File: config.mk
export PLATFORM = asap7
export DESIGN_NAME = qpsk_symbol_mapper_flat
export DESIGN_NICKNAME = d
export VERILOG_FILES = /design/src/rtl/qpsk_symbol_mapper_if.sv /design/src/rtl/qpsk_symbol_mapper.sv /design/src/flat_wrapper.sv
export SDC_FILE = /design/constraint.sdc
export NUM_CORES = 1
export LEC_CHECK = 0
export BUFFER_PORTS_ARGS = -buffer_cell BUFx3_ASAP7_75t_R
export CAP_MARGIN = 20
export CORE_MARGIN = 3
export CORE_UTILIZATION = 37
export CORNER = TC
export CTS_CLUSTER_SIZE = 16
export DETAILED_ROUTE_END_ITERATION = 7
export PLACE_DENSITY = 0.59
export SYNTH_ARGS = -nofsm -noshare
export SYNTH_HDL_FRONTEND = slang
export SYNTH_SLANG_ARGS = --single-unit
File: constraint.sdc
# times in ps, capacitances in fF
create_clock -name CLK -period 290 [get_ports CLK]
set_input_delay 0 -clock CLK [delete_from_list [all_inputs] [get_ports CLK]]
set_output_delay 0 -clock CLK [all_outputs]
set_load 2 [all_outputs]
File: src/rtl/qpsk_symbol_mapper_if.sv
// Handshake and sample bundle between the bit FIFO, the QPSK mapper and its consumer.
// The mapper uses the slave modport; the FIFO/consumer side uses the master modport.
interface qpsk_symbol_mapper_if;
  logic              en;
  logic              fEmpty;
  logic              fData;
  logic              fRdEn;
  logic signed [7:0] iOut;
  logic signed [7:0] qOut;
  logic              symValid;
  logic              symStrobe;
  logic              underflow;

  modport master (
    output en, fEmpty, fData,
    input  fRdEn, iOut, qOut, symValid, symStrobe, underflow
  );

  modport slave (
    input  en, fEmpty, fData,
    output fRdEn, iOut, qOut, symValid, symStrobe, underflow
  );
endinterface

File: src/rtl/qpsk_symbol_mapper.sv
// QPSK symbol mapper: fetches two bits per symbol from a FIFO and holds the I/Q pair for SPS cycles.
// Define QPSK_DIFF_ENC_EN to build the differential (DQPSK) variant with a 2-bit phase accumulator.
module qpsk_symbol_mapper #(
  parameter int unsigned       SPS = 4,
  parameter logic signed [7:0] AMP = 8'sd90
) (
  input logic                 CLK,
  input logic                 RST,
  qpsk_symbol_mapper_if.slave bus
);

  typedef enum logic [1:0] {
    RD0  = 2'd0,
    RD1  = 2'd1,
    MAP  = 2'd2,
    HOLD = 2'd3
  } state_t;

  // MAP and RD0/RD1 each take one cycle, so HOLD covers the remaining SPS-3 cycles.
  localparam logic [7:0] HOLD_LOAD = 8'(SPS - 32'd4);

  state_t            state_q, state_d;
  logic              b0_q, b0_d;
  logic [7:0]        cnt_q, cnt_d;
  logic signed [7:0] i_q, i_d;
  logic signed [7:0] q_q, q_d;
  logic              valid_q, valid_d;
  logic              strobe_q, strobe_d;
  logic              uflow_q, uflow_d;
  logic              rd_en_s;

`ifdef QPSK_DIFF_ENC_EN
  logic [1:0] phase_q, phase_d;

  // Gray-coded dibit to phase step: 00->0, 01->1, 11->2, 10->3.
  function automatic logic [1:0] phase_inc(input logic b0, input logic b1);
    return {b0, b0 ^ b1};
  endfunction

  function automatic logic signed [7:0] phase_i(input logic [1:0] ph);
    return (ph[1] ^ ph[0]) ? -AMP : AMP;
  endfunction

  function automatic logic signed [7:0] phase_q_rail(input logic [1:0] ph);
    return ph[1] ? -AMP : AMP;
  endfunction
`else
  function automatic logic signed [7:0] map_bit(input logic b);
    return b ? -AMP : AMP;
  endfunction
`endif

  assign bus.fRdEn     = RST & rd_en_s;
  assign bus.iOut      = i_q;
  assign bus.qOut      = q_q;
  assign bus.symValid  = valid_q;
  assign bus.symStrobe = strobe_q;
  assign bus.underflow = uflow_q;

  always_comb begin
    state_d  = state_q;
    b0_d     = b0_q;
    cnt_d    = cnt_q;
    i_d      = i_q;
    q_d      = q_q;
    valid_d  = valid_q;
    strobe_d = 1'b0;
    uflow_d  = 1'b0;
    rd_en_s  = 1'b0;
`ifdef QPSK_DIFF_ENC_EN
    phase_d  = phase_q;
`endif
    case (state_q)
      RD0, RD1: begin
        rd_en_s = bus.en & ~bus.fEmpty;
        if (state_q == RD1) begin
          b0_d = bus.fData;
        end else begin
          b0_d = b0_q;
        end
        if (rd_en_s) begin
          state_d = (state_q == RD0) ? RD1 : MAP;
        end else if (bus.en) begin
          // Starved while enabled: blank the outputs and flag the lost cycle.
          i_d     = 8'sd0;
          q_d     = 8'sd0;
          valid_d = 1'b0;
          uflow_d = 1'b1;
        end else begin
          i_d     = 8'sd0;
          q_d     = 8'sd0;
          valid_d = 1'b0;
        end
      end
      MAP: begin
`ifdef QPSK_DIFF_ENC_EN
        phase_d = phase_q + phase_inc(b0_q, bus.fData);
        i_d     = phase_i(phase_d);
        q_d     = phase_q_rail(phase_d);
`else
        i_d     = map_bit(b0_q);
        q_d     = map_bit(bus.fData);
`endif
        valid_d  = 1'b1;
        strobe_d = 1'b1;
        cnt_d    = HOLD_LOAD;
        state_d  = HOLD;
      end
      HOLD: begin
        if (cnt_q == 8'd0) begin
          state_d = RD0;
        end else begin
          cnt_d = cnt_q - 8'd1;
        end
      end
      default: begin
        state_d = RD0;
      end
    endcase
  end

  always_ff @(posedge CLK or negedge RST) begin
    if (!RST) begin
      state_q  <= RD0;
      b0_q     <= 1'b0;
      cnt_q    <= 8'd0;
      i_q      <= 8'sd0;
      q_q      <= 8'sd0;
      valid_q  <= 1'b0;
      strobe_q <= 1'b0;
      uflow_q  <= 1'b0;
`ifdef QPSK_DIFF_ENC_EN
      phase_q  <= 2'd0;
`endif
    end else begin
      state_q  <= state_d;
      b0_q     <= b0_d;
      cnt_q    <= cnt_d;
      i_q      <= i_d;
      q_q      <= q_d;
      valid_q  <= valid_d;
      strobe_q <= strobe_d;
      uflow_q  <= uflow_d;
`ifdef QPSK_DIFF_ENC_EN
      phase_q  <= phase_d;
`endif
    end
  end

endmodule

File: src/flat_wrapper.sv
// flat-port wrapper written by rule: the top's interface ports become plain ports
module qpsk_symbol_mapper_flat 
#(
  parameter int unsigned       SPS = 4,
  parameter logic signed [7:0] AMP = 8'sd90
)
  (CLK, RST, bus_en, bus_fEmpty, bus_fData, bus_fRdEn, bus_iOut, bus_qOut, bus_symValid, bus_symStrobe, bus_underflow);
  qpsk_symbol_mapper_if bus_i ();
  input logic CLK;
  input logic RST;
  input wire logic [$bits(bus_i.en)-1:0] bus_en;
  input wire logic [$bits(bus_i.fEmpty)-1:0] bus_fEmpty;
  input wire logic [$bits(bus_i.fData)-1:0] bus_fData;
  output wire logic [$bits(bus_i.fRdEn)-1:0] bus_fRdEn;
  output wire logic [$bits(bus_i.iOut)-1:0] bus_iOut;
  output wire logic [$bits(bus_i.qOut)-1:0] bus_qOut;
  output wire logic [$bits(bus_i.symValid)-1:0] bus_symValid;
  output wire logic [$bits(bus_i.symStrobe)-1:0] bus_symStrobe;
  output wire logic [$bits(bus_i.underflow)-1:0] bus_underflow;
  assign bus_i.en = bus_en;
  assign bus_i.fEmpty = bus_fEmpty;
  assign bus_i.fData = bus_fData;
  assign bus_fRdEn = bus_i.fRdEn;
  assign bus_iOut = bus_i.iOut;
  assign bus_qOut = bus_i.qOut;
  assign bus_symValid = bus_i.symValid;
  assign bus_symStrobe = bus_i.symStrobe;
  assign bus_underflow = bus_i.underflow;
  qpsk_symbol_mapper #(.SPS(SPS), .AMP(AMP)) u_core (.CLK(CLK), .RST(RST), .bus(bus_i));
endmodule
# --- Yosys cells after proc, flatten, opt, wreduce, memory -nomap -nowiden ---
# Index checks and enable logic that the tools add are counted.
op_classes:
  addsub: 1
  n_eq_ne: 7
  mux: 18
  bitwise: 3
  n_reduce_logical: 9
ops:
  columns: ["operator", "n"]
  rows:
  - ["$pmux W8 S2", 3]
  - ["$mux W8", 4]
  - ["$logic_not A8 Y1", 1]
  - ["$reduce_and A2 Y1", 4]
  - ["$sub A8 B1 Y8 const B", 1]
  - ["$mux W1", 6]
  - ["$mux W2", 3]
  - ["$pmux W2 S3", 1]
  - ["$eq A2 B2 Y1 const B", 2]
  - ["$ne A2 B1 Y1 const B", 2]
  - ["$ne A2 B2 Y1 const B", 2]
  - ["$reduce_bool A2 Y1", 2]
  - ["$and A1 B1 Y1", 2]
  - ["$eq A2 B1 Y1 const B", 1]
  - ["$logic_not A2 Y1", 1]
  - ["$pmux W1 S2", 1]
  - ["$reduce_or A2 Y1", 1]
  - ["$not A1 Y1", 1]
totals:
  reg_bits: 30
  input_bits: 5
  out_inout_bits: 20
  wordCells: 46

# --- Depth between registers and ports, before layout ---
# Gate-level depths: netlist (run 1).
logic_depth:
  word_depth: 4
  depth_mapped: 5
  ltp_nobuf: 4

# --- Worst setup path before layout (run 1) ---
# OpenSTA, ideal clock, no wires.
synth_timing:
  path_type: "register to register"
  startpoint: "reg u_core.state_q[1]"
  endpoint: "reg u_core.i_q[6] (netlist: u_core.bus.iOut[6])"
  setup_time_ps: 22.0
  arrival_time_ps: 192.4
  required_time_ps: 268.0
  setup_slack_ps: 75.7
  stages_incl_launch_ff: 6
  cell_sequence: "DFFASRHQNx1 -> INVx1 -> BUFx6f -> OR3x1 -> NAND2x1 -> AO32x1"
synth_between:
  elab_chain_cells: 4
synth_lines:
  columns: ["item", "line", "text"]
  rows:
  - ["from (decl)", "qpsk_symbol_mapper.sv:22", "state_t state_q, state_d;"]
  - ["from (signal assigned)", "qpsk_symbol_mapper.sv:136", "state_q <= state_d;"]
  - ["$eq A2 B1 Y1 / $logic_not A2 Y1 (equally long branches)", "qpsk_symbol_mapper.sv:73", "case (state_q)"]
  - ["$reduce_or A2 Y1", "qpsk_symbol_mapper.sv:73", null]
  - ["$ne A2 B2 Y1 (no source line) / $reduce_bool A2 Y1 (equally long branches)", null, null]
  - ["$reduce_and A2 Y1 (no source line)", null, null]
  - ["to (signal assigned)", "qpsk_symbol_mapper.sv:139", "i_q <= i_d;"]
  - ["to (decl)", "qpsk_symbol_mapper.sv:25", "logic signed [7:0] i_q, i_d;"]
# Several ways; a longest one is shown, not always the timed one.
# A chain may end at the register's enable or synchronous reset.

# --- Worst setup path in the final report (run 1) ---
layout_timing:
  startpoint: "reg u_core.cnt_q[0]"
  endpoint: "reg u_core.cnt_q[0]"
layout_between:
  elab_chain_cells: 3
layout_lines:
  columns: ["item", "line", "text"]
  rows:
  - ["from (decl)", "qpsk_symbol_mapper.sv:24", "logic [7:0] cnt_q, cnt_d;"]
  - ["from (signal assigned)", "qpsk_symbol_mapper.sv:138", "cnt_q <= cnt_d;"]
  - ["$sub A8 B1 Y8 / $logic_not A8 Y1 (equally long branches)", "qpsk_symbol_mapper.sv:113, qpsk_symbol_mapper.sv:110", null]
  - ["$mux W8 / $ne A2 B2 Y1 (equally long branches)", null, null]
  - ["$pmux W8 S2 / $reduce_and A2 Y1 (equally long branches)", null, null]
# Several ways; a longest one is shown, not always the timed one. The select of a mux whose other input is x is not followed.

==> run_summary.xml, run 1 <==
<?xml version="1.0" encoding="UTF-8"?>
<metrics>
  <group name="global_route">
    <metric name="maximum_number_of_pins_on_one_net_before_global_route_repair" unit="">19</metric>
    <metric name="overflow" unit="">0</metric>
    <metric name="grt_pass1_wl" unit="um">482</metric>
    <metric name="gr-usage-all-layers" unit="%">2.50</metric>
    <metric name="first_global_vias" unit="">954</metric>
  </group>
  <group name="detailed_routing">
    <metric name="via_count" unit="">979</metric>
    <metric name="ant_nets" unit="">0</metric>
    <metric name="drcViolationCount" unit="">0</metric>
    <metric name="dr.pass1.iters" unit="">3</metric>
    <metric name="wl_m3" unit="um">135</metric>
    <metric name="viasPerCell" unit="">5.32</metric>
    <metric name="route.final.wire_length" unit="um">302</metric>
    <metric name="initialDrtViolationCount" unit="">2</metric>
    <metric name="wl_m4" unit="um">27</metric>
    <metric name="avgRoutedWirePerCell" unit="um">1.64</metric>
    <metric name="wirelength_m2" unit="um">121</metric>
  </group>
  <group name="sta">
    <metric name="maxSlewHeadroom" unit="%">74.9</metric>
    <metric name="final.min_clock_period" unit="ps">226</metric>
    <metric name="timing.final.hold_violations" unit="">0</metric>
    <metric name="finalSetupViolCount" unit="">0</metric>
    <metric name="clock_skew" unit="ps">3.80</metric>
    <metric name="fin_setup_tns" unit="ps">0</metric>
    <metric name="grt_setup_unrepaired" unit="">no</metric>
    <metric name="final-max-slew-violation-count" unit="">0</metric>
    <metric name="max_clock_freq" unit="MHz">4430</metric>
    <metric name="min_period_over_period" unit="%">77.8</metric>
    <metric name="tightestPinTransition" unit="ps">80.2</metric>
  </group>
  <group name="yosys">
    <metric name="synth_top_area_share" unit="%">48.2</metric>
    <metric name="post_synth_num_cell_types" unit="">24</metric>
    <metric name="synth_commonest_cells" unit="">DFFASRHQNx1_ASAP7_75t_R, INVx1_ASAP7_75t_R, BUFx2_ASAP7_75t_R</metric>
    <metric name="ys_async_sr_fraction" unit="%">100</metric>
    <metric name="syn-cell-area" unit="um^2">14.1</metric>
    <metric name="netlist_instances" unit="">101</metric>
    <metric name="yosys_most_used_dff" unit="">DFFASRHQNx1_ASAP7_75t_R</metric>
    <metric name="synth.area.top_cells" unit="">DFFASRHQNx1_ASAP7_75t_R, AO21x1_ASAP7_75t_R, BUFx2_ASAP7_75t_R</metric>
    <metric name="synth_warnings" unit="">1</metric>
    <metric name="yosys_register_bits" unit="">18</metric>
    <metric name="netlist.top_cell.by_area" unit="">DFFASRHQNx1_ASAP7_75t_R</metric>
    <metric name="synth_seq_area_share" unit="%">48.2</metric>
    <metric name="synth.most_common_cell" unit="">DFFASRHQNx1_ASAP7_75t_R</metric>
    <metric name="syn_area_per_cell" unit="um^2">0.140</metric>
  </group>
  <group name="min_path">
    <metric name="beginning_of_the_worst_hold_path" unit="">bus_fEmpty</metric>
    <metric name="timing.hold.worst.class" unit="">primary input to register</metric>
    <metric name="hold_depth" unit="">4</metric>
    <metric name="worst_hold_path.endpoint" unit="">u_core.bus.underflow$_DFF_PN0_</metric>
  </group>
  <group name="cells_and_area">
    <metric name="share_of_layout_cells_above_drive_strength_1" unit="%">37.1</metric>
    <metric name="seqCellArea" unit="um^2">6.82</metric>
    <metric name="stdcell_count" unit="">184</metric>
    <metric name="nets" unit="">147</metric>
    <metric name="multi_input_area" unit="um^2">5.38</metric>
    <metric name="fin_util" unit="%">49.1</metric>
    <metric name="area_growth_syn_to_layout" unit="%">26.9</metric>
    <metric name="antenna_cells" unit="">0</metric>
    <metric name="layout.filler_cells" unit="">221</metric>
    <metric name="final_instance_area" unit="um^2">17.9</metric>
  </group>
  <group name="pwr">
    <metric name="switching_component_of_the_power" unit="uW">93.2</metric>
    <metric name="power.share.sequential" unit="%">33.8</metric>
    <metric name="netSwitchingFraction" unit="%">40.4</metric>
    <metric name="vdd_drop_max" unit="V">0.00386</metric>
    <metric name="power.share.clock" unit="%">14.0</metric>
    <metric name="internal-power" unit="uW">137</metric>
    <metric name="fin_total_pwr" unit="uW">230</metric>
    <metric name="static_power_due_to_leakage" unit="uW">0.0144</metric>
    <metric name="power.density_cell_area" unit="nW/um^2">12800</metric>
    <metric name="power.share.combinational" unit="%">52.2</metric>
  </group>
  <group name="place">
    <metric name="io_buffer_count" unit="">22</metric>
    <metric name="post_dp_cell_area" unit="um^2">17.1</metric>
    <metric name="dpl.cell_count" unit="">172</metric>
    <metric name="gp_routability_congestion" unit="">0.467</metric>
    <metric name="detailedPlacementHpwl" unit="um">242</metric>
  </group>
  <group name="critical_path">
    <metric name="critical_path_class" unit="">register to register</metric>
    <metric name="timing.critical_path.required" unit="ps">318</metric>
    <metric name="setup.reg_to_reg.worst_slack" unit="ps">64</metric>
    <metric name="rr_startpoint" unit="">u_core.cnt_q[0]$_DFFE_PN0P_</metric>
    <metric name="setup.worst_path.end_class" unit="">register</metric>
    <metric name="terminus_of_the_critical_flop_to_flop_path" unit="">u_core.cnt_q[0]$_DFFE_PN0P_</metric>
    <metric name="setup.worst_path.start_class" unit="">register</metric>
    <metric name="critical_path_arrival" unit="ps">253</metric>
    <metric name="ff_to_ff_path_depth" unit="">4</metric>
    <metric name="cp_max_fo" unit="">8</metric>
  </group>
  <group name="clock_tree">
    <metric name="numCtsBuffers" unit="">3</metric>
    <metric name="postCtsResizedCells" unit="">0</metric>
    <metric name="htreeDepth" unit="">1</metric>
    <metric name="clock_sink_count" unit="">18</metric>
    <metric name="worst_skew_pair.late_latency" unit="ps">44</metric>
    <metric name="cell_at_the_root_of_the_clock_tree" unit="">BUFx2_ASAP7_75t_R</metric>
    <metric name="cts.clk_slew.worst_paths" unit="ps">30</metric>
    <metric name="cts-hold-fix-buffers" unit="">9</metric>
    <metric name="clock_tree.buffer_depth" unit="">2</metric>
    <metric name="cts_setup_buffers" unit="">0</metric>
    <metric name="tritoncts_clock_tree" unit="">built</metric>
  </group>
  <group name="floorplan">
    <metric name="dieHeight" unit="um">12.2</metric>
    <metric name="die_area" unit="um^2">148</metric>
    <metric name="number_of_rows_created_at_floorplan" unit="">22</metric>
    <metric name="die_w" unit="um">12.2</metric>
    <metric name="placeableCoreArea" unit="um^2">36.6</metric>
    <metric name="start_util" unit="%">38.7</metric>
    <metric name="pin_count" unit="">25</metric>
  </group>
  <group name="flow_run">
    <metric name="max_cap_violations" unit="">0</metric>
  </group>
  <group name="status">
    <metric name="run_status" unit="">finished clean</metric>
  </group>
</metrics>
-- placed cells by master, fill, tap and decap left out --
master                    n
TIEHIx1_ASAP7_75t_R      18
NAND2x1_ASAP7_75t_R       3
INVx1_ASAP7_75t_R        14
AND2x4_ASAP7_75t_R        1
DFFASRHQNx1_ASAP7_75t_R  18
AO32x1_ASAP7_75t_R        3
TIELOx1_ASAP7_75t_R       2
AND3x1_ASAP7_75t_R        6
AO21x1_ASAP7_75t_R       11
BUFx2_ASAP7_75t_R        12
OA211x2_ASAP7_75t_R       1
AOI21x1_ASAP7_75t_R       4
AND5x2_ASAP7_75t_R        1
OR3x1_ASAP7_75t_R         2
OAI22x1_ASAP7_75t_R       1
OA21x2_ASAP7_75t_R        4
AO21x2_ASAP7_75t_R        1
NOR2x1_ASAP7_75t_R        3
OAI21x1_ASAP7_75t_R       2
AND4x2_ASAP7_75t_R        2
AND2x2_ASAP7_75t_R        4
AOI211x1_ASAP7_75t_R      1
OR2x2_ASAP7_75t_R         2
BUFx3_ASAP7_75t_R        24
-- worst max-delay path: stages (launching register included) --
cell and delay (ps):
DFFASRHQNx1_ASAP7_75t_R 90, AND4x2_ASAP7_75t_R 53, AOI21x1_ASAP7_75t_R 21, OR2x2_ASAP7_75t_R 32, OAI21x1_ASAP7_75t_R 12
-- layout make-up --
| class | instances | share of cell area, % |
|---|---|---|
| flip-flops and latches | 18 | 38.0 |
| multi-input cells | 52 | 30.0 |
| repair buffers | 33 | 15.4 |
| well taps | 44 | 7.15 |
| tie cells | 20 | 4.87 |
| inverters | 14 | 3.41 |
| clock buffers | 3 | 1.22 |
-- kinds of logic after synthesis --
family / count (synthesis) / share of synthesized area (%)
AOI/OAI and AO/OA: 28 / 20.9
and+or+nand+nor: 24 / 17.1
other: 2 / 0.619
buffers and inverters: 29 / 13.1
DFF: 18 / 48.2
-- metrics by stage --
stage	hold WS (ps)	worst slack [ps]
2_1_floorplan	-21.2	75.7
3_3_place_gp	6.26	67.9
3_5_place_dp	6.01	64.0
4_1_cts	1.35	65.0
5_1_grt	0.695	55.0
6_report	2.58	64.5
-- flip-flops by register name (all words and copies together), names as in the netlist --
name / flops
u_core.bus.symStrobe: 1
u_core.b0_q: 1
u_core.cnt_q: 8
u_core.bus.underflow: 1
u_core.bus.iOut: 3
u_core.bus.qOut: 2
u_core.state_q: 2
-- routing by layer --
metal,global-route usage (%),up-vias,share of wire (%)
M7,0,-,0
M6,0,0,0
M5,1.03,0,6.0
M4,1.20,14,8.9
M3,4.61,42,45
M2,5.38,541,40
M1,-,382,-
-- how the worst max path moves through the flow --
| stage | from | end | slack [ps] |
|---|---|---|---|
| global route | u_core.state_q[1]$_DFFE_PN0P_ | u_core.cnt_q[3]$_DFFE_PN0P_ | 55 |
| CTS | u_core.state_q[1]$_DFFE_PN0P_ | u_core.cnt_q[3]$_DFFE_PN0P_ | 65 |
| floorplan | u_core.state_q[1]$_DFFE_PN0P_ | u_core.bus.iOut[6]$_DFFE_PN0P_ | 76 |
| detailed placement | u_core.cnt_q[0]$_DFFE_PN0P_ | u_core.cnt_q[0]$_DFFE_PN0P_ | 64 |
| finish | u_core.cnt_q[0]$_DFFE_PN0P_ | u_core.cnt_q[0]$_DFFE_PN0P_ | 64 |
| global placement | u_core.cnt_q[0]$_DFFE_PN0P_ | u_core.cnt_q[0]$_DFFE_PN0P_ | 68 |
-- power groups by stage --
stage               Clock [uW]  Sequential, uW  Combinational (uW)
floorplan                    0            78.9                90.9
global placement             0            79.4                 120
global route              34.9            78.7                 129
finish                    32.2            77.9                 120
CTS                       33.5            77.9                 124
detailed placement           0            79.7                 121
Power figures use the tool's default switching activity.
==> run 2: changes to the inputs <==
--- a/config.mk
+++ b/config.mk
@@ -12,7 +12,7 @@
 export CORNER = TC
 export CTS_CLUSTER_SIZE = 16
 export DETAILED_ROUTE_END_ITERATION = 7
-export PLACE_DENSITY = 0.59
+export PLACE_DENSITY = 0.61
 export SYNTH_ARGS = -nofsm -noshare
 export SYNTH_HDL_FRONTEND = slang
 export SYNTH_SLANG_ARGS = --single-unit
==> constraint.sdc (replaced) <==
# times in ps, capacitances in fF
create_clock -name CLK -period 180 [get_ports CLK]
set_input_delay 0 -clock CLK [delete_from_list [all_inputs] [get_ports CLK]]
set_output_delay 0 -clock CLK [all_outputs]
set_load 2 [all_outputs]
==> run_summary.xml, run 2 (same netlist as run 1, synthesis figures left out) <==
<?xml version="1.0" encoding="UTF-8"?>
<metrics>
  <group name="cells_and_area">
    <metric name="largest_register_ff_count" unit="">8</metric>
    <metric name="share_of_layout_cells_above_drive_strength_1" unit="%">46.2</metric>
    <metric name="nets" unit="">165</metric>
    <metric name="antenna_cells" unit="">0</metric>
    <metric name="area_growth_syn_to_layout" unit="%">39.8</metric>
    <metric name="most_used_cells_in_the_layout_excluding_fill_and_tap_cells" unit="">BUFx3_ASAP7_75t_R, DFFASRHQNx1_ASAP7_75t_R, TIEHIx1_ASAP7_75t_R, INVx1_ASAP7_75t_R, BUFx2_ASAP7_75t_R</metric>
    <metric name="layout_commonest_cell" unit="">BUFx3_ASAP7_75t_R</metric>
    <metric name="largest-register" unit="">u_core.cnt_q</metric>
    <metric name="fin_util" unit="%">54.1</metric>
    <metric name="stdcell_count" unit="">202</metric>
  </group>
  <group name="min_path">
    <metric name="timing.hold.worst.class" unit="">primary input to asynchronous set/reset pin</metric>
  </group>
  <group name="global_route">
    <metric name="grt_pass1_wl" unit="um">477</metric>
    <metric name="first_global_vias" unit="">948</metric>
    <metric name="maximum_number_of_pins_on_one_net_before_global_route_repair" unit="">19</metric>
    <metric name="overflow" unit="">0</metric>
    <metric name="gr-usage-all-layers" unit="%">2.53</metric>
  </group>
  <group name="detailed_routing">
    <metric name="avgRoutedWirePerCell" unit="um">1.56</metric>
    <metric name="ant_nets" unit="">0</metric>
    <metric name="drcViolationCount" unit="">0</metric>
    <metric name="dr.pass1.iters" unit="">3</metric>
    <metric name="via_count" unit="">1082</metric>
    <metric name="viasPerCell" unit="">5.36</metric>
    <metric name="route.final.wire_length" unit="um">315</metric>
    <metric name="initialDrtViolationCount" unit="">40</metric>
  </group>
  <group name="sta">
    <metric name="tightestPinTransition" unit="ps">81.1</metric>
    <metric name="final-max-slew-violation-count" unit="">0</metric>
    <metric name="setup_slack" unit="ps">-16.8</metric>
    <metric name="final.min_clock_period" unit="ps">197</metric>
    <metric name="final.hold.worst_slack" unit="ps">7.17</metric>
    <metric name="min_period_over_period" unit="%">109</metric>
    <metric name="maxSlewHeadroom" unit="%">74.7</metric>
    <metric name="timing.final.hold_violations" unit="">0</metric>
    <metric name="finalSetupViolCount" unit="">16</metric>
    <metric name="max_clock_freq" unit="MHz">5080</metric>
    <metric name="grt_setup_unrepaired" unit="">yes</metric>
    <metric name="clock_skew" unit="ps">3.62</metric>
  </group>
  <group name="critical_path">
    <metric name="setup.reg_to_reg.worst_slack" unit="ps">-17</metric>
    <metric name="rr_startpoint" unit="">u_core.cnt_q[0]$_DFFE_PN0P_</metric>
    <metric name="setup.worst_path.start_class" unit="">register</metric>
    <metric name="terminus_of_the_critical_flop_to_flop_path" unit="">u_core.state_q[1]$_DFFE_PN0P_</metric>
    <metric name="timing.critical_path.required" unit="ps">221</metric>
    <metric name="critical_path_arrival" unit="ps">238</metric>
    <metric name="critical_path_class" unit="">register to register</metric>
    <metric name="ff_to_ff_path_depth" unit="">4</metric>
    <metric name="setup.worst_path.start" unit="">u_core.cnt_q[0]$_DFFE_PN0P_</metric>
    <metric name="cp_max_fo" unit="">4</metric>
    <metric name="setup.worst_path.end_class" unit="">register</metric>
  </group>
  <group name="floorplan">
    <metric name="die_area" unit="um^2">148</metric>
    <metric name="die_w" unit="um">12.2</metric>
    <metric name="placeableCoreArea" unit="um^2">36.6</metric>
    <metric name="pin_count" unit="">25</metric>
    <metric name="number_of_rows_created_at_floorplan" unit="">22</metric>
    <metric name="dieHeight" unit="um">12.2</metric>
    <metric name="start_util" unit="%">38.7</metric>
  </group>
  <group name="pwr">
    <metric name="static_power_due_to_leakage" unit="uW">0.0182</metric>
    <metric name="fin_total_pwr" unit="uW">407</metric>
    <metric name="power.density_cell_area" unit="nW/um^2">20600</metric>
    <metric name="vdd_drop_max" unit="V">0.00784</metric>
  </group>
  <group name="clock_tree">
    <metric name="clock_tree.buffer_depth" unit="">2</metric>
    <metric name="clock_sink_count" unit="">18</metric>
    <metric name="numCtsBuffers" unit="">3</metric>
    <metric name="cts.clk_slew.worst_paths" unit="ps">30</metric>
    <metric name="worst_skew_pair.late_latency" unit="ps">44</metric>
    <metric name="cell_at_the_root_of_the_clock_tree" unit="">BUFx2_ASAP7_75t_R</metric>
    <metric name="htreeDepth" unit="">1</metric>
    <metric name="tritoncts_clock_tree" unit="">built</metric>
  </group>
  <group name="place">
    <metric name="gp_routability_congestion" unit="">0.466</metric>
    <metric name="detailedPlacementHpwl" unit="um">246</metric>
    <metric name="io_buffer_count" unit="">22</metric>
    <metric name="dpl_worst_slack" unit="ps">-17.5</metric>
    <metric name="dpl.cell_count" unit="">184</metric>
  </group>
  <group name="status">
    <metric name="violated_checks" unit="">setup timing</metric>
    <metric name="run_status" unit="">finished, violations left</metric>
  </group>
  <group name="flow_run">
    <metric name="max_cap_violations" unit="">0</metric>
  </group>
</metrics>
[run 2: final cells by class]
cell class	count	area [um^2]
tie	20	0.875
tap	44	1.28
fill	201	16.8
sequential	18	6.82
multi-input combinational	52	5.51
timing repair buffer	51	4.43
clock buffer	3	0.219
inverter	14	0.627
[run 2: stage by stage]
stage	area [um^2]	TNS (ps)
3_5_place_dp	18.2	-140
2_1_floorplan	14.9	-212
6_report	19.8	-180
4_1_cts	19.2	-169
3_3_place_gp	18.2	-133
5_1_grt	19.8	-277
[run 2: what timing repair did]
item                                    CTS  global route
hold buffers                              9             1
resized for setup                         1             2
pin swaps                                 1             6
hold endpoints to repair                 26             1
endpoints found under the setup margin   14            15
setup buffers                             1             4
[run 2: worst max-delay path by stage]
stage / endpoint / slack [ps] / depth (start not counted)
global route: u_core.cnt_q[4]$_DFFE_PN0P_ / -24 / 4
CTS: u_core.state_q[1]$_DFFE_PN0P_ / -17 / 4
floorplan: u_core.cnt_q[3]$_DFFE_PN0P_ / -26 / 4
finish: u_core.state_q[1]$_DFFE_PN0P_ / -17 / 4
detailed placement: u_core.cnt_q[4]$_DFFE_PN0P_ / -17 / 5
global placement: u_core.cnt_q[4]$_DFFE_PN0P_ / -17 / 5
[run 2: worst max-delay path: stages, from the launching register on]
cell,delay (ps)
DFFASRHQNx1_ASAP7_75t_R,75
AND4x2_ASAP7_75t_R,45
AOI21x1_ASAP7_75t_R,19
OR2x2_ASAP7_75t_R,30
AO21x2_ASAP7_75t_R,25
[run 2: metal layers]
layer / routed length (um) / GRT usage, % / vias to the layer above
M7: 0 / 0 / -
M6: 0 / 0 / 0
M5: 22 / 1.16 / 0
M4: 35 / 1.43 / 16
M3: 134 / 4.46 / 58
M2: 122 / 5.39 / 590
M1: - / - / 418
[run 2: power breakdown]
part           internal [uW]  switching (uW)  total (uW)
clock                   17.5            34.2        51.7
sequential               111            11.5         122
combinational            120             113         233
total                    249             158         407
==> run 3: changes to the inputs <==
--- a/config.mk
+++ b/config.mk
@@ -12,7 +12,8 @@
 export CORNER = TC
 export CTS_CLUSTER_SIZE = 16
 export DETAILED_ROUTE_END_ITERATION = 7
-export PLACE_DENSITY = 0.61
+export PLACE_DENSITY = 0.59
+export SETUP_SLACK_MARGIN = 10.0
 export SYNTH_ARGS = -nofsm -noshare
 export SYNTH_HDL_FRONTEND = slang
 export SYNTH_SLANG_ARGS = --single-unit
==> constraint.sdc (replaced) <==
# times in ps, capacitances in fF
create_clock -name CLK -period 255 [get_ports CLK]
set_input_delay 0 -clock CLK [delete_from_list [all_inputs] [get_ports CLK]]
set_output_delay 0 -clock CLK [all_outputs]
set_load 2 [all_outputs]
==> run_summary.xml, run 3 (same netlist as run 1, synthesis figures left out) <==
<?xml version="1.0" encoding="UTF-8"?>
<metrics>
  <group name="detailed_routing">
    <metric name="route.final.wire_length" unit="um">315</metric>
    <metric name="via_count" unit="">993</metric>
    <metric name="drcViolationCount" unit="">0</metric>
    <metric name="dr.pass1.iters" unit="">3</metric>
    <metric name="ant_nets" unit="">0</metric>
    <metric name="viasPerCell" unit="">5.31</metric>
    <metric name="avgRoutedWirePerCell" unit="um">1.68</metric>
    <metric name="initialDrtViolationCount" unit="">18</metric>
  </group>
  <group name="sta">
    <metric name="maxSlewHeadroom" unit="%">74.3</metric>
    <metric name="fin_setup_tns" unit="ps">0</metric>
    <metric name="clock_skew" unit="ps">4.06</metric>
    <metric name="grt_setup_unrepaired" unit="">no</metric>
    <metric name="timing.final.hold_violations" unit="">0</metric>
    <metric name="max_clock_freq" unit="MHz">4440</metric>
    <metric name="final.min_clock_period" unit="ps">225</metric>
    <metric name="min_period_over_period" unit="%">88.3</metric>
    <metric name="finalSetupViolCount" unit="">0</metric>
    <metric name="final-max-slew-violation-count" unit="">0</metric>
    <metric name="setup_slack" unit="ps">29.8</metric>
    <metric name="tightestPinTransition" unit="ps">82.1</metric>
  </group>
  <group name="place">
    <metric name="dpl.cell_count" unit="">173</metric>
    <metric name="io_buffer_count" unit="">22</metric>
    <metric name="gp_routability_congestion" unit="">0.470</metric>
    <metric name="detailedPlacementHpwl" unit="um">241</metric>
    <metric name="dpl_worst_slack" unit="ps">38.3</metric>
  </group>
  <group name="critical_path">
    <metric name="critical_path_class" unit="">register to register</metric>
    <metric name="critical_path_arrival" unit="ps">255</metric>
    <metric name="cpPeakStageDelay" unit="ps">86</metric>
    <metric name="critical-path-slowest-cell" unit="">DFFASRHQNx1_ASAP7_75t_R</metric>
    <metric name="cp_max_fo" unit="">7</metric>
    <metric name="timing.critical_path.required" unit="ps">284</metric>
    <metric name="rr_startpoint" unit="">u_core.state_q[1]$_DFFE_PN0P_</metric>
    <metric name="cp_cell_sequence" unit="">OR2x2, AOI21x1, AND3x1, AO21x1</metric>
    <metric name="setup.worst_path.end_class" unit="">register</metric>
    <metric name="setup.reg_to_reg.worst_slack" unit="ps">30</metric>
    <metric name="setup.worst_path.start_class" unit="">register</metric>
    <metric name="ff_to_ff_path_depth" unit="">4</metric>
    <metric name="terminus_of_the_critical_flop_to_flop_path" unit="">u_core.cnt_q[3]$_DFFE_PN0P_</metric>
  </group>
  <group name="floorplan">
    <metric name="die_area" unit="um^2">148</metric>
    <metric name="number_of_rows_created_at_floorplan" unit="">22</metric>
    <metric name="die_w" unit="um">12.2</metric>
    <metric name="dieHeight" unit="um">12.2</metric>
    <metric name="placeableCoreArea" unit="um^2">36.6</metric>
    <metric name="start_util" unit="%">38.7</metric>
    <metric name="pin_count" unit="">25</metric>
  </group>
  <group name="cells_and_area">
    <metric name="stdcell_count" unit="">187</metric>
    <metric name="largest_register_ff_count" unit="">8</metric>
    <metric name="most_used_cells_in_the_layout_excluding_fill_and_tap_cells" unit="">BUFx3_ASAP7_75t_R, DFFASRHQNx1_ASAP7_75t_R, TIEHIx1_ASAP7_75t_R, INVx1_ASAP7_75t_R, BUFx2_ASAP7_75t_R</metric>
    <metric name="layout.filler_cells" unit="">221</metric>
    <metric name="largest-register" unit="">u_core.cnt_q</metric>
    <metric name="multi_input_area" unit="um^2">5.38</metric>
    <metric name="fin_util" unit="%">50.0</metric>
    <metric name="antenna_cells" unit="">0</metric>
    <metric name="share_of_layout_cells_above_drive_strength_1" unit="%">38.5</metric>
    <metric name="layout_commonest_cell" unit="">BUFx3_ASAP7_75t_R</metric>
    <metric name="nets" unit="">149</metric>
    <metric name="seqCellArea" unit="um^2">6.82</metric>
    <metric name="area_growth_syn_to_layout" unit="%">29.3</metric>
  </group>
  <group name="min_path">
    <metric name="timing.hold.worst.class" unit="">primary input to asynchronous set/reset pin</metric>
  </group>
  <group name="pwr">
    <metric name="power.share.combinational" unit="%">49.6</metric>
    <metric name="static_power_due_to_leakage" unit="uW">0.0149</metric>
    <metric name="switching_component_of_the_power" unit="uW">108</metric>
    <metric name="netSwitchingFraction" unit="%">38.9</metric>
    <metric name="vdd_drop_max" unit="V">0.00457</metric>
    <metric name="fin_total_pwr" unit="uW">277</metric>
    <metric name="internal-power" unit="uW">169</metric>
    <metric name="power.density_cell_area" unit="nW/um^2">15100</metric>
    <metric name="power.share.sequential" unit="%">31.9</metric>
    <metric name="power.share.clock" unit="%">18.5</metric>
  </group>
  <group name="clock_tree">
    <metric name="htreeDepth" unit="">1</metric>
    <metric name="cts_setup_buffers" unit="">0</metric>
    <metric name="clock_tree.buffer_depth" unit="">2</metric>
    <metric name="cell_at_the_root_of_the_clock_tree" unit="">BUFx2_ASAP7_75t_R</metric>
    <metric name="tritoncts_clock_tree" unit="">built</metric>
    <metric name="cts.clk_slew.worst_paths" unit="ps">32</metric>
    <metric name="cts-hold-fix-buffers" unit="">10</metric>
    <metric name="numCtsBuffers" unit="">3</metric>
    <metric name="worst_skew_pair.late_latency" unit="ps">45</metric>
    <metric name="postCtsResizedCells" unit="">0</metric>
    <metric name="clock_sink_count" unit="">18</metric>
  </group>
  <group name="global_route">
    <metric name="grt_pass1_wl" unit="um">492</metric>
    <metric name="overflow" unit="">0</metric>
    <metric name="gr-usage-all-layers" unit="%">2.58</metric>
    <metric name="maximum_number_of_pins_on_one_net_before_global_route_repair" unit="">19</metric>
    <metric name="first_global_vias" unit="">967</metric>
  </group>
  <group name="flow_run">
    <metric name="max_cap_violations" unit="">0</metric>
  </group>
  <group name="status">
    <metric name="run_status" unit="">finished clean</metric>
  </group>
</metrics>
-- run 3: critical path, delay by kind of cell (launching register included) --
kind               cells  cell delay (ps)
AOI/OAI and AO/OA      2               51
DFF                    1               86
and+or+nand+nor        2               71
-- run 3: worst max-delay path by stage --
stage	slack, ps	endpoint	start
after floorplan	41	u_core.bus.iOut[6]$_DFFE_PN0P_	u_core.state_q[1]$_DFFE_PN0P_
after global placement	43	u_core.cnt_q[3]$_DFFE_PN0P_	u_core.state_q[1]$_DFFE_PN0P_
after detailed placement	38	u_core.cnt_q[5]$_DFFE_PN0P_	u_core.state_q[1]$_DFFE_PN0P_
after CTS	31	u_core.cnt_q[3]$_DFFE_PN0P_	u_core.state_q[1]$_DFFE_PN0P_
after global routing	25	u_core.cnt_q[3]$_DFFE_PN0P_	u_core.state_q[1]$_DFFE_PN0P_
final	30	u_core.cnt_q[3]$_DFFE_PN0P_	u_core.state_q[1]$_DFFE_PN0P_
-- run 3: cell type report --
class	count	area share, %
Sequential cell	18	37.3
Multi-Input combinational cell	52	29.4
Timing Repair Buffer	35	15.9
Tap cell	44	7.02
Tie cell	20	4.78
Inverter	14	3.35
Clock buffer	4	2.15
-- run 3: stage by stage --
| step | instance area, um^2 | hold WS, ps |
|---|---|---|
| 3_3_place_gp | 17.2 | 5.67 |
| 3_5_place_dp | 17.2 | 5.61 |
| 2_1_floorplan | 14.9 | -21.2 |
| 4_1_cts | 18.3 | 5.79 |
| 6_report | 18.3 | 5.55 |
| 5_1_grt | 18.3 | 4.75 |
-- run 3: layer usage --
layer | routed length, um | up-vias | global-route usage [%]
M2 | 124 | 545 | 5.52
M5 | 17 | 0 | 0.973
M6 | 0 | 0 | 0
M1 | - | 387 | -
M3 | 143 | 47 | 4.79
M7 | 0 | - | 0
M4 | 29 | 14 | 1.30
-- run 3: power by group through the flow --
stage	sequential, uW	combinational, uW	clock, uW
3_5_place_dp	90.4	137	0
4_1_cts	88.4	140	52.0
6_report	88.3	137	51.3
2_1_floorplan	89.8	103	0
3_3_place_gp	90.2	137	0
5_1_grt	88.9	147	54.4
